<file path="config.mk">
export PLATFORM = asap7
export DESIGN_NAME = seq_detect_group_flat
export DESIGN_NICKNAME = d
export VERILOG_FILES = /design/src/rtl/seq_detect_group_if.sv /design/src/rtl/seq_detect_group.sv /design/src/flat_wrapper.sv
export SDC_FILE = /design/constraint.sdc
export NUM_CORES = 1
export LEC_CHECK = 0
export BUFFER_PORTS_ARGS = -buffer_cell BUFx2_ASAP7_75t_R
export CAP_MARGIN = 10
export CORE_MARGIN = 3
export CORE_UTILIZATION = 40
export CORNER = BC
export CTS_BUF_LIST = BUFx8_ASAP7_75t_R
export DETAILED_ROUTE_END_ITERATION = 7
export SYNTH_ARGS = -nofsm -noshare
export SYNTH_HDL_FRONTEND = slang
export SYNTH_SLANG_ARGS = --single-unit
</file>
<file path="constraint.sdc">
# times in ps, capacitances in fF
create_clock -name clk -period 225 [get_ports clk]
set_input_delay 45 -clock clk [delete_from_list [all_inputs] [get_ports clk]]
set_output_delay 45 -clock clk [all_outputs]
set_load 2 [all_outputs]
</file>
<file path="src/rtl/seq_detect_group_if.sv">
// Serial pattern-detector bus: qualified data stream in, match pulses and
// saturating match count out.
interface seq_detect_group_if #(
  parameter int CNT_W = 8
);
  logic             data_valid;
  logic             data;
  logic             clr;
  logic             match;
  logic             not_match;
  logic [CNT_W-1:0] match_cnt;
  logic             cnt_sat;

  modport master (
    output data_valid, data, clr,
    input  match, not_match, match_cnt, cnt_sat
  );

  modport slave (
    input  data_valid, data, clr,
    output match, not_match, match_cnt, cnt_sat
  );
endinterface

</file>
<file path="src/rtl/seq_detect_group.sv">
// Parametrised serial sync-word checker: framed or sliding window compare
// against a masked pattern, with a saturating match counter.
module seq_detect_group #(
  parameter int               WIDTH   = 6,
  parameter logic [WIDTH-1:0] PATTERN = WIDTH'(6'b011100),
  parameter logic [WIDTH-1:0] MASK    = {WIDTH{1'b1}},
  parameter int               MODE    = 0,
  parameter int               CNT_W   = 8
) (
  input logic               clk,
  input logic               rst_n,
  seq_detect_group_if.slave bus
);

  localparam int CW = $clog2(WIDTH);
  localparam logic [CW-1:0] LAST_IDX = CW'(WIDTH - 1);

  logic [WIDTH-1:0] srl_q, srl_next;
  logic [CW-1:0]    bit_cnt_q, bit_cnt_next;
  logic [CNT_W-1:0] cnt_q, cnt_next;
  logic             match_q, not_match_q, sat_q;
  logic             eval, hit, last_bit;

  // The compare looks at srl_next so the bit arriving this cycle closes the window;
  // in sliding mode the fill counter parks at the last index once full.
  always_comb begin
    srl_next     = srl_q;
    bit_cnt_next = bit_cnt_q;
    eval         = 1'b0;
    last_bit     = (bit_cnt_q == LAST_IDX);
    if (bus.data_valid) begin
      srl_next = {srl_q[WIDTH-2:0], bus.data};
      eval     = last_bit;
      if (!last_bit) begin
        bit_cnt_next = bit_cnt_q + 1'b1;
      end else if (MODE == 0) begin
        bit_cnt_next = '0;
      end
    end
    hit      = (((srl_next ^ PATTERN) & MASK) == '0);
    cnt_next = cnt_q;
    if (eval && hit && (cnt_q != '1)) begin
      cnt_next = cnt_q + 1'b1;
    end
  end

  always_ff @(posedge clk or negedge rst_n) begin
    if (!rst_n) begin
      srl_q       <= '0;
      bit_cnt_q   <= '0;
      match_q     <= 1'b0;
      not_match_q <= 1'b0;
      cnt_q       <= '0;
      sat_q       <= 1'b0;
    end else if (bus.clr) begin
      srl_q       <= '0;
      bit_cnt_q   <= '0;
      match_q     <= 1'b0;
      not_match_q <= 1'b0;
      cnt_q       <= '0;
      sat_q       <= 1'b0;
    end else begin
      srl_q       <= srl_next;
      bit_cnt_q   <= bit_cnt_next;
      match_q     <= eval && hit;
      not_match_q <= eval && !hit;
      cnt_q       <= cnt_next;
      sat_q       <= (cnt_next == '1);
    end
  end

  assign bus.match     = match_q;
  assign bus.not_match = not_match_q;
  assign bus.match_cnt = cnt_q;
  assign bus.cnt_sat   = sat_q;

endmodule
</file>
<file path="src/flat_wrapper.sv">
// flat-port wrapper written by rule: the top's interface ports become plain ports
module seq_detect_group_flat 
#(
  parameter int               WIDTH   = 6,
  parameter logic [WIDTH-1:0] PATTERN = WIDTH'(6'b011100),
  parameter logic [WIDTH-1:0] MASK    = {WIDTH{1'b1}},
  parameter int               MODE    = 0,
  parameter int               CNT_W   = 8
)
  (clk, rst_n, bus_data_valid, bus_data, bus_clr, bus_match, bus_not_match, bus_match_cnt, bus_cnt_sat);
  seq_detect_group_if #(.CNT_W(CNT_W)) bus_i ();
  input logic clk;
  input logic rst_n;
  input wire logic [$bits(bus_i.data_valid)-1:0] bus_data_valid;
  input wire logic [$bits(bus_i.data)-1:0] bus_data;
  input wire logic [$bits(bus_i.clr)-1:0] bus_clr;
  output wire logic [$bits(bus_i.match)-1:0] bus_match;
  output wire logic [$bits(bus_i.not_match)-1:0] bus_not_match;
  output wire logic [$bits(bus_i.match_cnt)-1:0] bus_match_cnt;
  output wire logic [$bits(bus_i.cnt_sat)-1:0] bus_cnt_sat;
  assign bus_i.data_valid = bus_data_valid;
  assign bus_i.data = bus_data;
  assign bus_i.clr = bus_clr;
  assign bus_match = bus_i.match;
  assign bus_not_match = bus_i.not_match;
  assign bus_match_cnt = bus_i.match_cnt;
  assign bus_cnt_sat = bus_i.cnt_sat;
  seq_detect_group #(.WIDTH(WIDTH), .PATTERN(PATTERN), .MASK(MASK), .MODE(MODE), .CNT_W(CNT_W)) u_core (.clk(clk), .rst_n(rst_n), .bus(bus_i));
endmodule
</file>
# After elaboration in Yosys (flattened, before gate mapping)
# Cells that the tools add are included.
dict set report word_totals {
  output_inout_bits 11
  ramBits 0
  memories 0
  romBits 0
  in_bits 5
  latch_bits 0
  ff_bits 20
  wordCells 29
}
dict set report op_classes {
  n_reduce_logical 6
  mul 0
  n_mux 11
  magnitude_cmp 0
  n_div 0
  n_bitwise 1
  n_addsub 2
  n_shift 0
  eq_ne 3
}
# cell count
set ops {}
lappend ops {{$mux W8} 2}
lappend ops {{$mux W6} 2}
lappend ops {{$mux W3} 3}
lappend ops {{$add A8 B1 Y8 const B} 1}
lappend ops {{$eq A8 B8 Y1 const B} 1}
lappend ops {{$ne A8 B8 Y1 const B} 1}
lappend ops {{$logic_not A6 Y1} 1}
lappend ops {{$mux W1} 4}
lappend ops {{$add A3 B1 Y3 const B} 1}
lappend ops {{$eq A3 B3 Y1 const B} 1}
lappend ops {{$logic_and A1 B1 Y1} 3}
lappend ops {{$not A3 Y3} 1}
lappend ops {{$reduce_bool A2 Y1} 1}
lappend ops {{$logic_not A1 Y1} 1}

# Longest topological paths before layout
# Gate-level depths: netlist (run 1).
dict set report logic_depth {
  ltp_word 8
  ltp_mapped 6
}

# Worst setup path before layout (run 1)
# OpenSTA, ideal clock, no wires.
dict set report synth_timing {
  kind {register -> register}
  start {register u_core.cnt_q[0] (netlist: u_core.bus.match_cnt[0])}
  end {register u_core.sat_q (netlist: u_core.bus.cnt_sat)}
  setup_slack_ps 26.1
  path_stages_with_launch 7
  arrival_time_ps 184.1
  required_ps 210.2
  n_path_buf 0
  cell_sequence {DFFASRHQNx1 -> OR2x2 -> OR4x1 -> OR4x1 -> OAI21x1 -> AND5x1 -> AND3x2}
}
dict set report synth_between {
  elab_chain_cells 5
}
# item line_no
set synth_rtl {}
lappend synth_rtl {{from (decl)} seq_detect_group.sv:20} ;# logic [CNT_W-1:0] cnt_q, cnt_next;
lappend synth_rtl {{from (signal assigned)} seq_detect_group.sv:67} ;# cnt_q <= cnt_next;
lappend synth_rtl {{parallel branches: the longest is 2 deep, another holds $add A8 B1 Y8} n/a}
lappend synth_rtl {{$mux W8 (*)} seq_detect_group.sv:42} ;# if (eval && hit && (cnt_q != '1)) begin
lappend synth_rtl {{$eq A8 B8 Y1 (*)} seq_detect_group.sv:68} ;# sat_q <= (cnt_next == '1);
lappend synth_rtl {{$mux W1 (*)} seq_detect_group.sv:55} ;# end else if (bus.clr) begin
lappend synth_rtl {{to (signal assigned)} seq_detect_group.sv:68}
lappend synth_rtl {{to (decl)} seq_detect_group.sv:21} ;# logic match_q, not_match_q, sat_q;
# Every way passes the cells marked *.
# A chain may end at the register's enable or synchronous reset.

# Worst setup path in the final report (run 1)
# Ends and elaborated chain as after synthesis.

==> results of run 1 <==
-- layout by cell type, fill, tap and decap left out, types with 4 or more instances in the layout --
cell	Yosys	layout
AND2x2	6	6
NOR2x1	4	4
TIEHIx1	1	20
BUFx2	1	15
OA21x2	4	4
NAND2x1	5	5
OA211x2	4	4
BUFx3	0	4
OR4x1	10	10
AND3x1	4	4
DFFASRHQNx1	20	20
INVx1	20	20
-- worst register-to-register path, stage delays in order (launching register included) --
cell         delay (ps)
DFFASRHQNx1          46
OR2x2                24
OR4x1                29
OR4x1                31
OAI21x1              12
AND5x1               31
AND3x2               21
-- kinds of logic (layout without fill, tap and decap cells) --
| family | count (synthesis) | count (layout) | synth area share, % |
|---|---|---|---|
| XOR/XNOR | 4 | 4 | 4.339 |
| AND/OR/NAND/NOR | 41 | 41 | 25.65 |
| AO/OA/AOI/OAI | 16 | 16 | 11.86 |
| flip-flops | 20 | 20 | 50.14 |
| other | 1 | 20 | 0.2893 |
| buffers and inverters | 23 | 44 | 7.715 |
-- metal layers --
metal	GRT usage, %	wire length (um)
M7	0	0
M6	0	0
M5	1.113	14
M4	1.068	30
M3	3.912	118
M2	5.871	119
-- registers in the layout (all words and copies together), names as in the netlist --
signal,cells
u_core.bus.cnt_sat,1
u_core.bus.match_cnt,8
u_core.bus.match,1
u_core.bus.not_match,1
u_core.srl_q,6
u_core.bit_cnt_q,3
-- through the flow --
| stage | std cells | utilization [%] | power [mW] | hold WS, ps | worst slack [ps] |
|---|---|---|---|---|---|
| 2_1_floorplan | 124 | - | 0.1090 | 28.10 | 26.11 |
| 3_3_place_gp | 183 | 53.18 | 0.1158 | 42.80 | 12.27 |
| 3_5_place_dp | 183 | 53.18 | 0.1159 | 43.38 | 9.075 |
| 4_1_cts | 187 | 54.91 | 0.2242 | 18.92 | 17.66 |
| 5_1_grt | 187 | 54.91 | 0.2310 | 19.22 | 12.34 |
| 6_report | 187 | 54.91 | 0.2229 | 18.69 | 17.24 |
-- area by class of cell --
cell class              count  area [sq um]
fillers                   204         15.60
well taps                  42         1.225
repair buffers             19         1.443
tie cells                  20        0.8748
flip-flops and latches     20         7.582
clock buffers               3        0.5249
clock inverters             1       0.07290
multi-input cells          61         6.328
inverters                  21        0.9477
-- power by group --
group	internal (mW)	switching [mW]
sequential	0.0841	0.00399
combinational	0.0106	0.0154
clock	0.0628	0.0460
total	0.157	0.0654
-- worst max path at each step --
stage                             from                  to  slack [ps]  cells past startpoint
2_1_floorplan  u_core.bus.match_cnt[0]  u_core.bus.cnt_sat          26                      6
3_3_place_gp            bus_data_valid  u_core.bus.cnt_sat          12                      7
3_5_place_dp            bus_data_valid  u_core.bus.cnt_sat           9                      7
4_1_cts        u_core.bus.match_cnt[0]  u_core.bus.cnt_sat          18                      6
5_1_grt        u_core.bus.match_cnt[0]  u_core.bus.cnt_sat          12                      6
6_report       u_core.bus.match_cnt[0]  u_core.bus.cnt_sat          17                      6
==> metrics, run 1 <==
nets=151; relative slew slack=79.49%; post-route minimum period=207.8 ps; flops & latches, synth=20; Post-CTS Setup Bufs=0; Crit. End Element=register; Die Area=147.6 sq um; Die H=12.15 um; Power Density=11730 nW/um^2; crit path kind=reg2reg; r2r startpoint=u_core.bus.match_cnt[0]; Fin. Hold Viols=0; Syn-to-layout area delta=25.65%; CTS sink cnt=20; period utilization=92.34%; CTS H-Tree Depth=1; drt first pass iters=2; starting density of the core=43.70%; DR vias/cell=5.508; skew final=1.541 ps; n_diodes=0; dominant cell type by area after synthesis=DFFASRHQNx1; Total Routing Usage GR=2.425%; share of cells above drive strength 1=33.10%; worst vdd ir=0.003764 V; CP Launch Type=register; Num CTS Buffers=3; GR Overflow Total=0; Synth top area share=50.14%; Synth warnings=1; synthesized area=15.12 sq um; DRC viols=0; synth top area cells=DFFASRHQNx1 50%, OR4x1 6.8%, INVx1 5.8%; Vias=1030; HP Class=in2async; Final Max Tran Viols=0; initial drt markers=15; antenna viol nets, final=0; CTS root buffer=BUFx8; CP required=246 ps; placer congestion estimate=0.4735; CTS tree=done; Post-DP Area=18.40 sq um; Die X-Extent=12.15 um; unrepaired setup endpoints after global routing=false; Crit Reg-Reg Endpoint=u_core.bus.cnt_sat; max_cap viols=0; Site Rows=21; status=finished clean; Clock Latency Late Sink=34 ps; Post-Synthesis Cells=105; vias in the first global route=933; synth unique cells=26; CP max FO=4; HPWL after DPL=226.5 um; core area=34.60 sq um; Worst Max-Slew Pin Slew=65.62 ps; TNS Setup=0 ps; Seq/Total Area, Yosys=50.14%; first-pass GRT wire length=464 um; Critical path buffers and inverters=0; commonest cells in the netlist=20 x DFFASRHQNx1, 20 x INVx1, 10 x OR4x1; Setup violations, final=0; PostCTS Resize Cnt=0; Synth Flop Type=DFFASRHQNx1; final instance area=19.00 sq um; slowest cell delay on critical path=46 ps; clock-pin slew on the worst setup and hold paths=12 ps; # IOs=16; WL final=283 um; cts hold-fix bufs=0; syn avg cell area=0.1440 sq um; most used cell, CP=OR4x1; PortBufs=15; clk buf depth=2; Lkg Pwr=8.641 nW; fraction of registers with async set/reset=100.0%; slowest CP cell=DFFASRHQNx1; cells along the critical path=OR2x2 > OR4x1 > OR4x1 > OAI21x1 > AND5x1 > AND3x2; FF-to-FF setup slack=17 ps; worst path arrival time=229 ps; fmax=4813 MHz; largest net degree at the start of global routing=21; per-cell routed wire length=1.513 um; cell count of the worst reg-to-reg path=6; CP delay by family, top=simple AND/OR/NAND/NOR gates
No activity file was read; power rests on OpenSTA's default activity.
==> inputs of run 2 (changes only) <==
Settings changed: REMOVE_ABC_BUFFERS set to 1.
==> run 2 against run 1 <==
Effect of this change:
- flip-flop and latch count unchanged
- die area unchanged
- sequential share of layout area about the same
- global-route usage about the same
- critical path depth unchanged
- cell area about the same
- count of clock-buffer cells in the layout up 1
- worst setup slack worse by 0.26 ps
- highest routed layer unchanged
==> metrics, run 2 (synthesis gave the netlist of run 1 again) <==
status=finished clean; core area=34.60 sq um; Largest register FFs=8; initial drt markers=27; commonest cells after routing, fill and taps aside=20 x INVx1, 20 x DFFASRHQNx1, 20 x TIEHIx1, 15 x BUFx2, 10 x OR4x1; Final Max Tran Viols=0; CTS root buffer=BUFx8; most used cell, CP=OR4x1; worst setup margin=16.98 ps; routed wl M3=119 um; HPWL after DPL=214.6 um; Fin. Hold Viols=0; # IOs=16; fmax=4807 MHz; vias in the first global route=937; relative slew slack=74.49%; final instance area=19.01 sq um; per-cell routed wire length=1.473 um; CTS sink cnt=20; Setup violations, final=0; PostCTS Resize Cnt=0; CP max FO=4; clock-pin slew on the worst setup and hold paths=12 ps; Post-DP Area=18.31 sq um; antenna viol nets, final=0; clk buf depth=2; M4 WL=19 um; starting density of the core=43.70%; M2 Routed Length=121 um; Lkg Pwr=8.679 nW; cells along the critical path=OR2x2 > OR4x1 > OR4x1 > OAI21x1 > AND5x1 > AND3x2; Num CTS Buffers=3; crit path kind=reg2reg; unrepaired setup endpoints after global routing=false; CP delay by family, top=simple AND/OR/NAND/NOR gates; Power Density=12460 nW/um^2; CP required=245 ps; DRC viols=0; skew final=1.426 ps; nets=150; drt first pass iters=2; GR Overflow Total=0; FILL cells=178; DR vias/cell=5.489; first-pass GRT wire length=464 um; WL final=274 um; multi-input logic area=6.328 sq um; max_cap viols=0; Critical path buffers and inverters=0; Die X-Extent=12.15 um; Site Rows=21; Die Area=147.6 sq um; cts hold-fix bufs=0; worst path arrival time=228 ps; Reg area=7.582 sq um; PortBufs=15; share of cells above drive strength 1=32.64%; TNS Setup=0 ps; Crit. End Element=register; Tot Pwr=0.2370 mW; slowest CP cell=DFFASRHQNx1; placer congestion estimate=0.4772; Die H=12.15 um; CP Launch Type=register; Total Routing Usage GR=2.397%; largest net degree at the start of global routing=21; hold_ws=18.77 ps; slowest cell delay on critical path=46 ps; period utilization=92.45%; Syn-to-layout area delta=25.75%; Clock Latency Late Sink=34 ps; CTS H-Tree Depth=1; post-route minimum period=208.0 ps; Post-CTS Setup Bufs=0; n_diodes=0; DP Worst Slack=11.43 ps; CTS tree=done; Vias=1021; HP Class=in2async; worst vdd ir=0.003401 V; Worst Max-Slew Pin Slew=81.62 ps
-- run 2: area by class of cell --
class	count	share of cell area, %
tie	20	4.601
sequential	20	39.88
tap	42	6.442
inverter	21	4.985
timing repair buffer	18	7.132
multi-input combinational	61	33.28
clock buffer	4	3.681
-- run 2: worst register-to-register path, stage by stage, from the launching register on --
cell	delay [ps]
DFFASRHQNx1	46
OR2x2	24
OR4x1	29
OR4x1	31
OAI21x1	12
AND5x1	31
AND3x2	21
-- run 2: path summary, 6_finish.rpt --
path	slack [ps]	depth (start not counted)	from	endpoint
worst max-delay path	17	6	u_core.bus.match_cnt[0]	u_core.bus.cnt_sat
worst min-delay path	19	1	rst_n	u_core.bus.not_match
worst max register to register	17	6	u_core.bus.match_cnt[0]	u_core.bus.cnt_sat
worst min register to register	42	1	u_core.srl_q[1]	u_core.srl_q[1]
max in group asynchronous	192	1	rst_n	u_core.bit_cnt_q[2]
min in group clk	20	2	bus_clr	u_core.bit_cnt_q[2]
-- run 2: power by group --
part,leakage [nW],switching [mW],internal (mW)
Sequential,2.05,0.00407,0.0841
Clock,0.609,0.0431,0.0803
Combinational,6.02,0.0151,0.0102
Total,8.68,0.0623,0.175
-- run 2: routing by layer --
metal / vias up / global-route usage (%) / share of wire [%]
M4: 13 / 0.9610 / 6.9
M6: 0 / 0 / 0
M3: 44 / 4.013 / 43
M7: - / 0 / 0
M1: 407 / - / -
M5: 0 / 0.9498 / 5.1
M2: 557 / 5.844 / 44
-- run 2: per-stage QoR --
step,instances,util [%]
finish,186,54.95
global placement,182,52.93
CTS,186,54.95
global route,186,54.95
floorplan,122,-
detailed placement,182,52.93
==> inputs of run 3 (changes only) <==
Settings changed: RECOVER_POWER set to 100, SLEW_MARGIN set to 20.
==> run 3 against run 2 <==
Effect of this change:
- core utilization fell by 0.084 points
- first-iteration DRC count did not move
- sequential share of layout area rose by 0.061 points
- clock power barely moved
- die area did not move
- critical path type unchanged
==> metrics, run 3 (synthesis gave the netlist of run 1 again) <==
CP Launch Type=register; placer congestion estimate=0.4772; skew final=1.426 ps; relative slew slack=74.49%; final std cells w/o fill=186; CP max FO=7; TNS Setup=0 ps; worst path arrival time=229 ps; Tot Pwr=0.2368 mW; Syn-to-layout area delta=25.56%; share of cells above drive strength 1=31.94%; DRC viols=0; post-route minimum period=208.9 ps; initial drt markers=27; Clock Latency Late Sink=34 ps; CTS root buffer=BUFx8; CTS H-Tree Depth=1; Num CTS Buffers=3; vias in the first global route=937; cts hold-fix bufs=0; Site Rows=21; Final Max Tran Viols=0; clk buf depth=2; Power Density=12480 nW/um^2; drt first pass iters=2; crit path kind=reg2reg; clock-pin slew on the worst setup and hold paths=12 ps; CP required=245 ps; cells along the critical path=INVx1 > OR4x1 > AO21x1 > OR5x1 > XNOR2x1 > AND3x2; CTS sink cnt=20; status=finished clean; Setup violations, final=0; Total Routing Usage GR=2.397%; per-cell routed wire length=1.473 um; DR vias/cell=5.489; Die H=12.15 um; PostCTS Resize Cnt=0; post-layout util=54.87%; core area=34.60 sq um; nets=150; n_diodes=0; CTS tree=done; first-pass GRT wire length=464 um; hold_ws=18.77 ps; HP Class=in2async; unrepaired setup endpoints after global routing=false; slowest CP cell=DFFASRHQNx1; antenna viol nets, final=0; period utilization=92.85%; starting density of the core=43.70%; largest net degree at the start of global routing=21; Fin. Hold Viols=0; PortBufs=15; commonest cells after routing, fill and taps aside=20 x INVx1, 20 x DFFASRHQNx1, 20 x TIEHIx1, 16 x BUFx2, 10 x OR4x1; slowest cell delay on critical path=47 ps; HPWL after DPL=214.6 um; max_cap viols=0; fmax=4787 MHz; Worst Max-Slew Pin Slew=81.62 ps; Die X-Extent=12.15 um; Largest register FFs=8; Die Area=147.6 sq um; WL final=274 um; Crit. End Element=register; GR Overflow Total=0; Vias=1021; FILL cells=180; # IOs=16; Post-CTS Setup Bufs=0; Lkg Pwr=8.612 nW; worst vdd ir=0.003516 V; Placed Instances=182
[run 3: area by class of cell]
cell class	count	area, sq um	share of cell area [%]
Tap cell	42	1.225	6.452
Clock buffer	4	0.6998	3.687
Sequential cell	20	7.582	39.94
Multi-Input combinational cell	61	6.313	33.26
Inverter	21	0.9477	4.992
Tie cell	20	0.8748	4.608
Timing Repair Buffer	18	1.341	7.066
[run 3: worst max-delay path: cells and delay by family, from the launching register on]
| kind | cells | cell delay, ps |
|---|---|---|
| xor+xnor | 1 | 13 |
| compound gates | 1 | 29 |
| buf+inv | 1 | 11 |
| simple gates | 3 | 94 |
| flops | 1 | 47 |
[run 3: final timing paths]
| kind | start | endpoint | slack (ps) | depth (start not counted) |
|---|---|---|---|---|
| hold / removal | rst_n | u_core.bus.not_match | 19 | 1 |
| max in group asynchronous | rst_n | u_core.bit_cnt_q[2] | 192 | 1 |
| hold reg to reg | u_core.srl_q[1] | u_core.srl_q[1] | 42 | 1 |
| setup / recovery | u_core.srl_q[4] | u_core.bus.cnt_sat | 16 | 6 |
| setup reg to reg | u_core.srl_q[4] | u_core.bus.cnt_sat | 16 | 6 |
| min in group clk | bus_clr | u_core.bit_cnt_q[2] | 20 | 2 |
[run 3: through the flow]
step           setup slack (ps)  cell area [sq um]
6_report                  16.09              18.98
5_1_grt                   10.14              18.98
4_1_cts                   17.72              19.01
3_5_place_dp              11.43              18.31
3_3_place_gp              13.39              18.31
2_1_floorplan             26.04              15.73
[run 3: per-layer routing]
| layer | GRT usage (%) | vias up | wire (um) |
|---|---|---|---|
| M6 | 0 | 0 | 0 |
| M5 | 0.9498 | 0 | 14 |
| M4 | 0.9610 | 13 | 19 |
| M3 | 4.013 | 44 | 119 |
| M1 | - | 407 | - |
| M7 | 0 | - | 0 |
| M2 | 5.844 | 557 | 121 |
[run 3: report_power, final]
part           internal (mW)  switching [mW]  total, mW
Clock                 0.0803          0.0431      0.123
Sequential            0.0841         0.00407     0.0882
Combinational         0.0101          0.0151     0.0252
Total                  0.175          0.0623      0.237
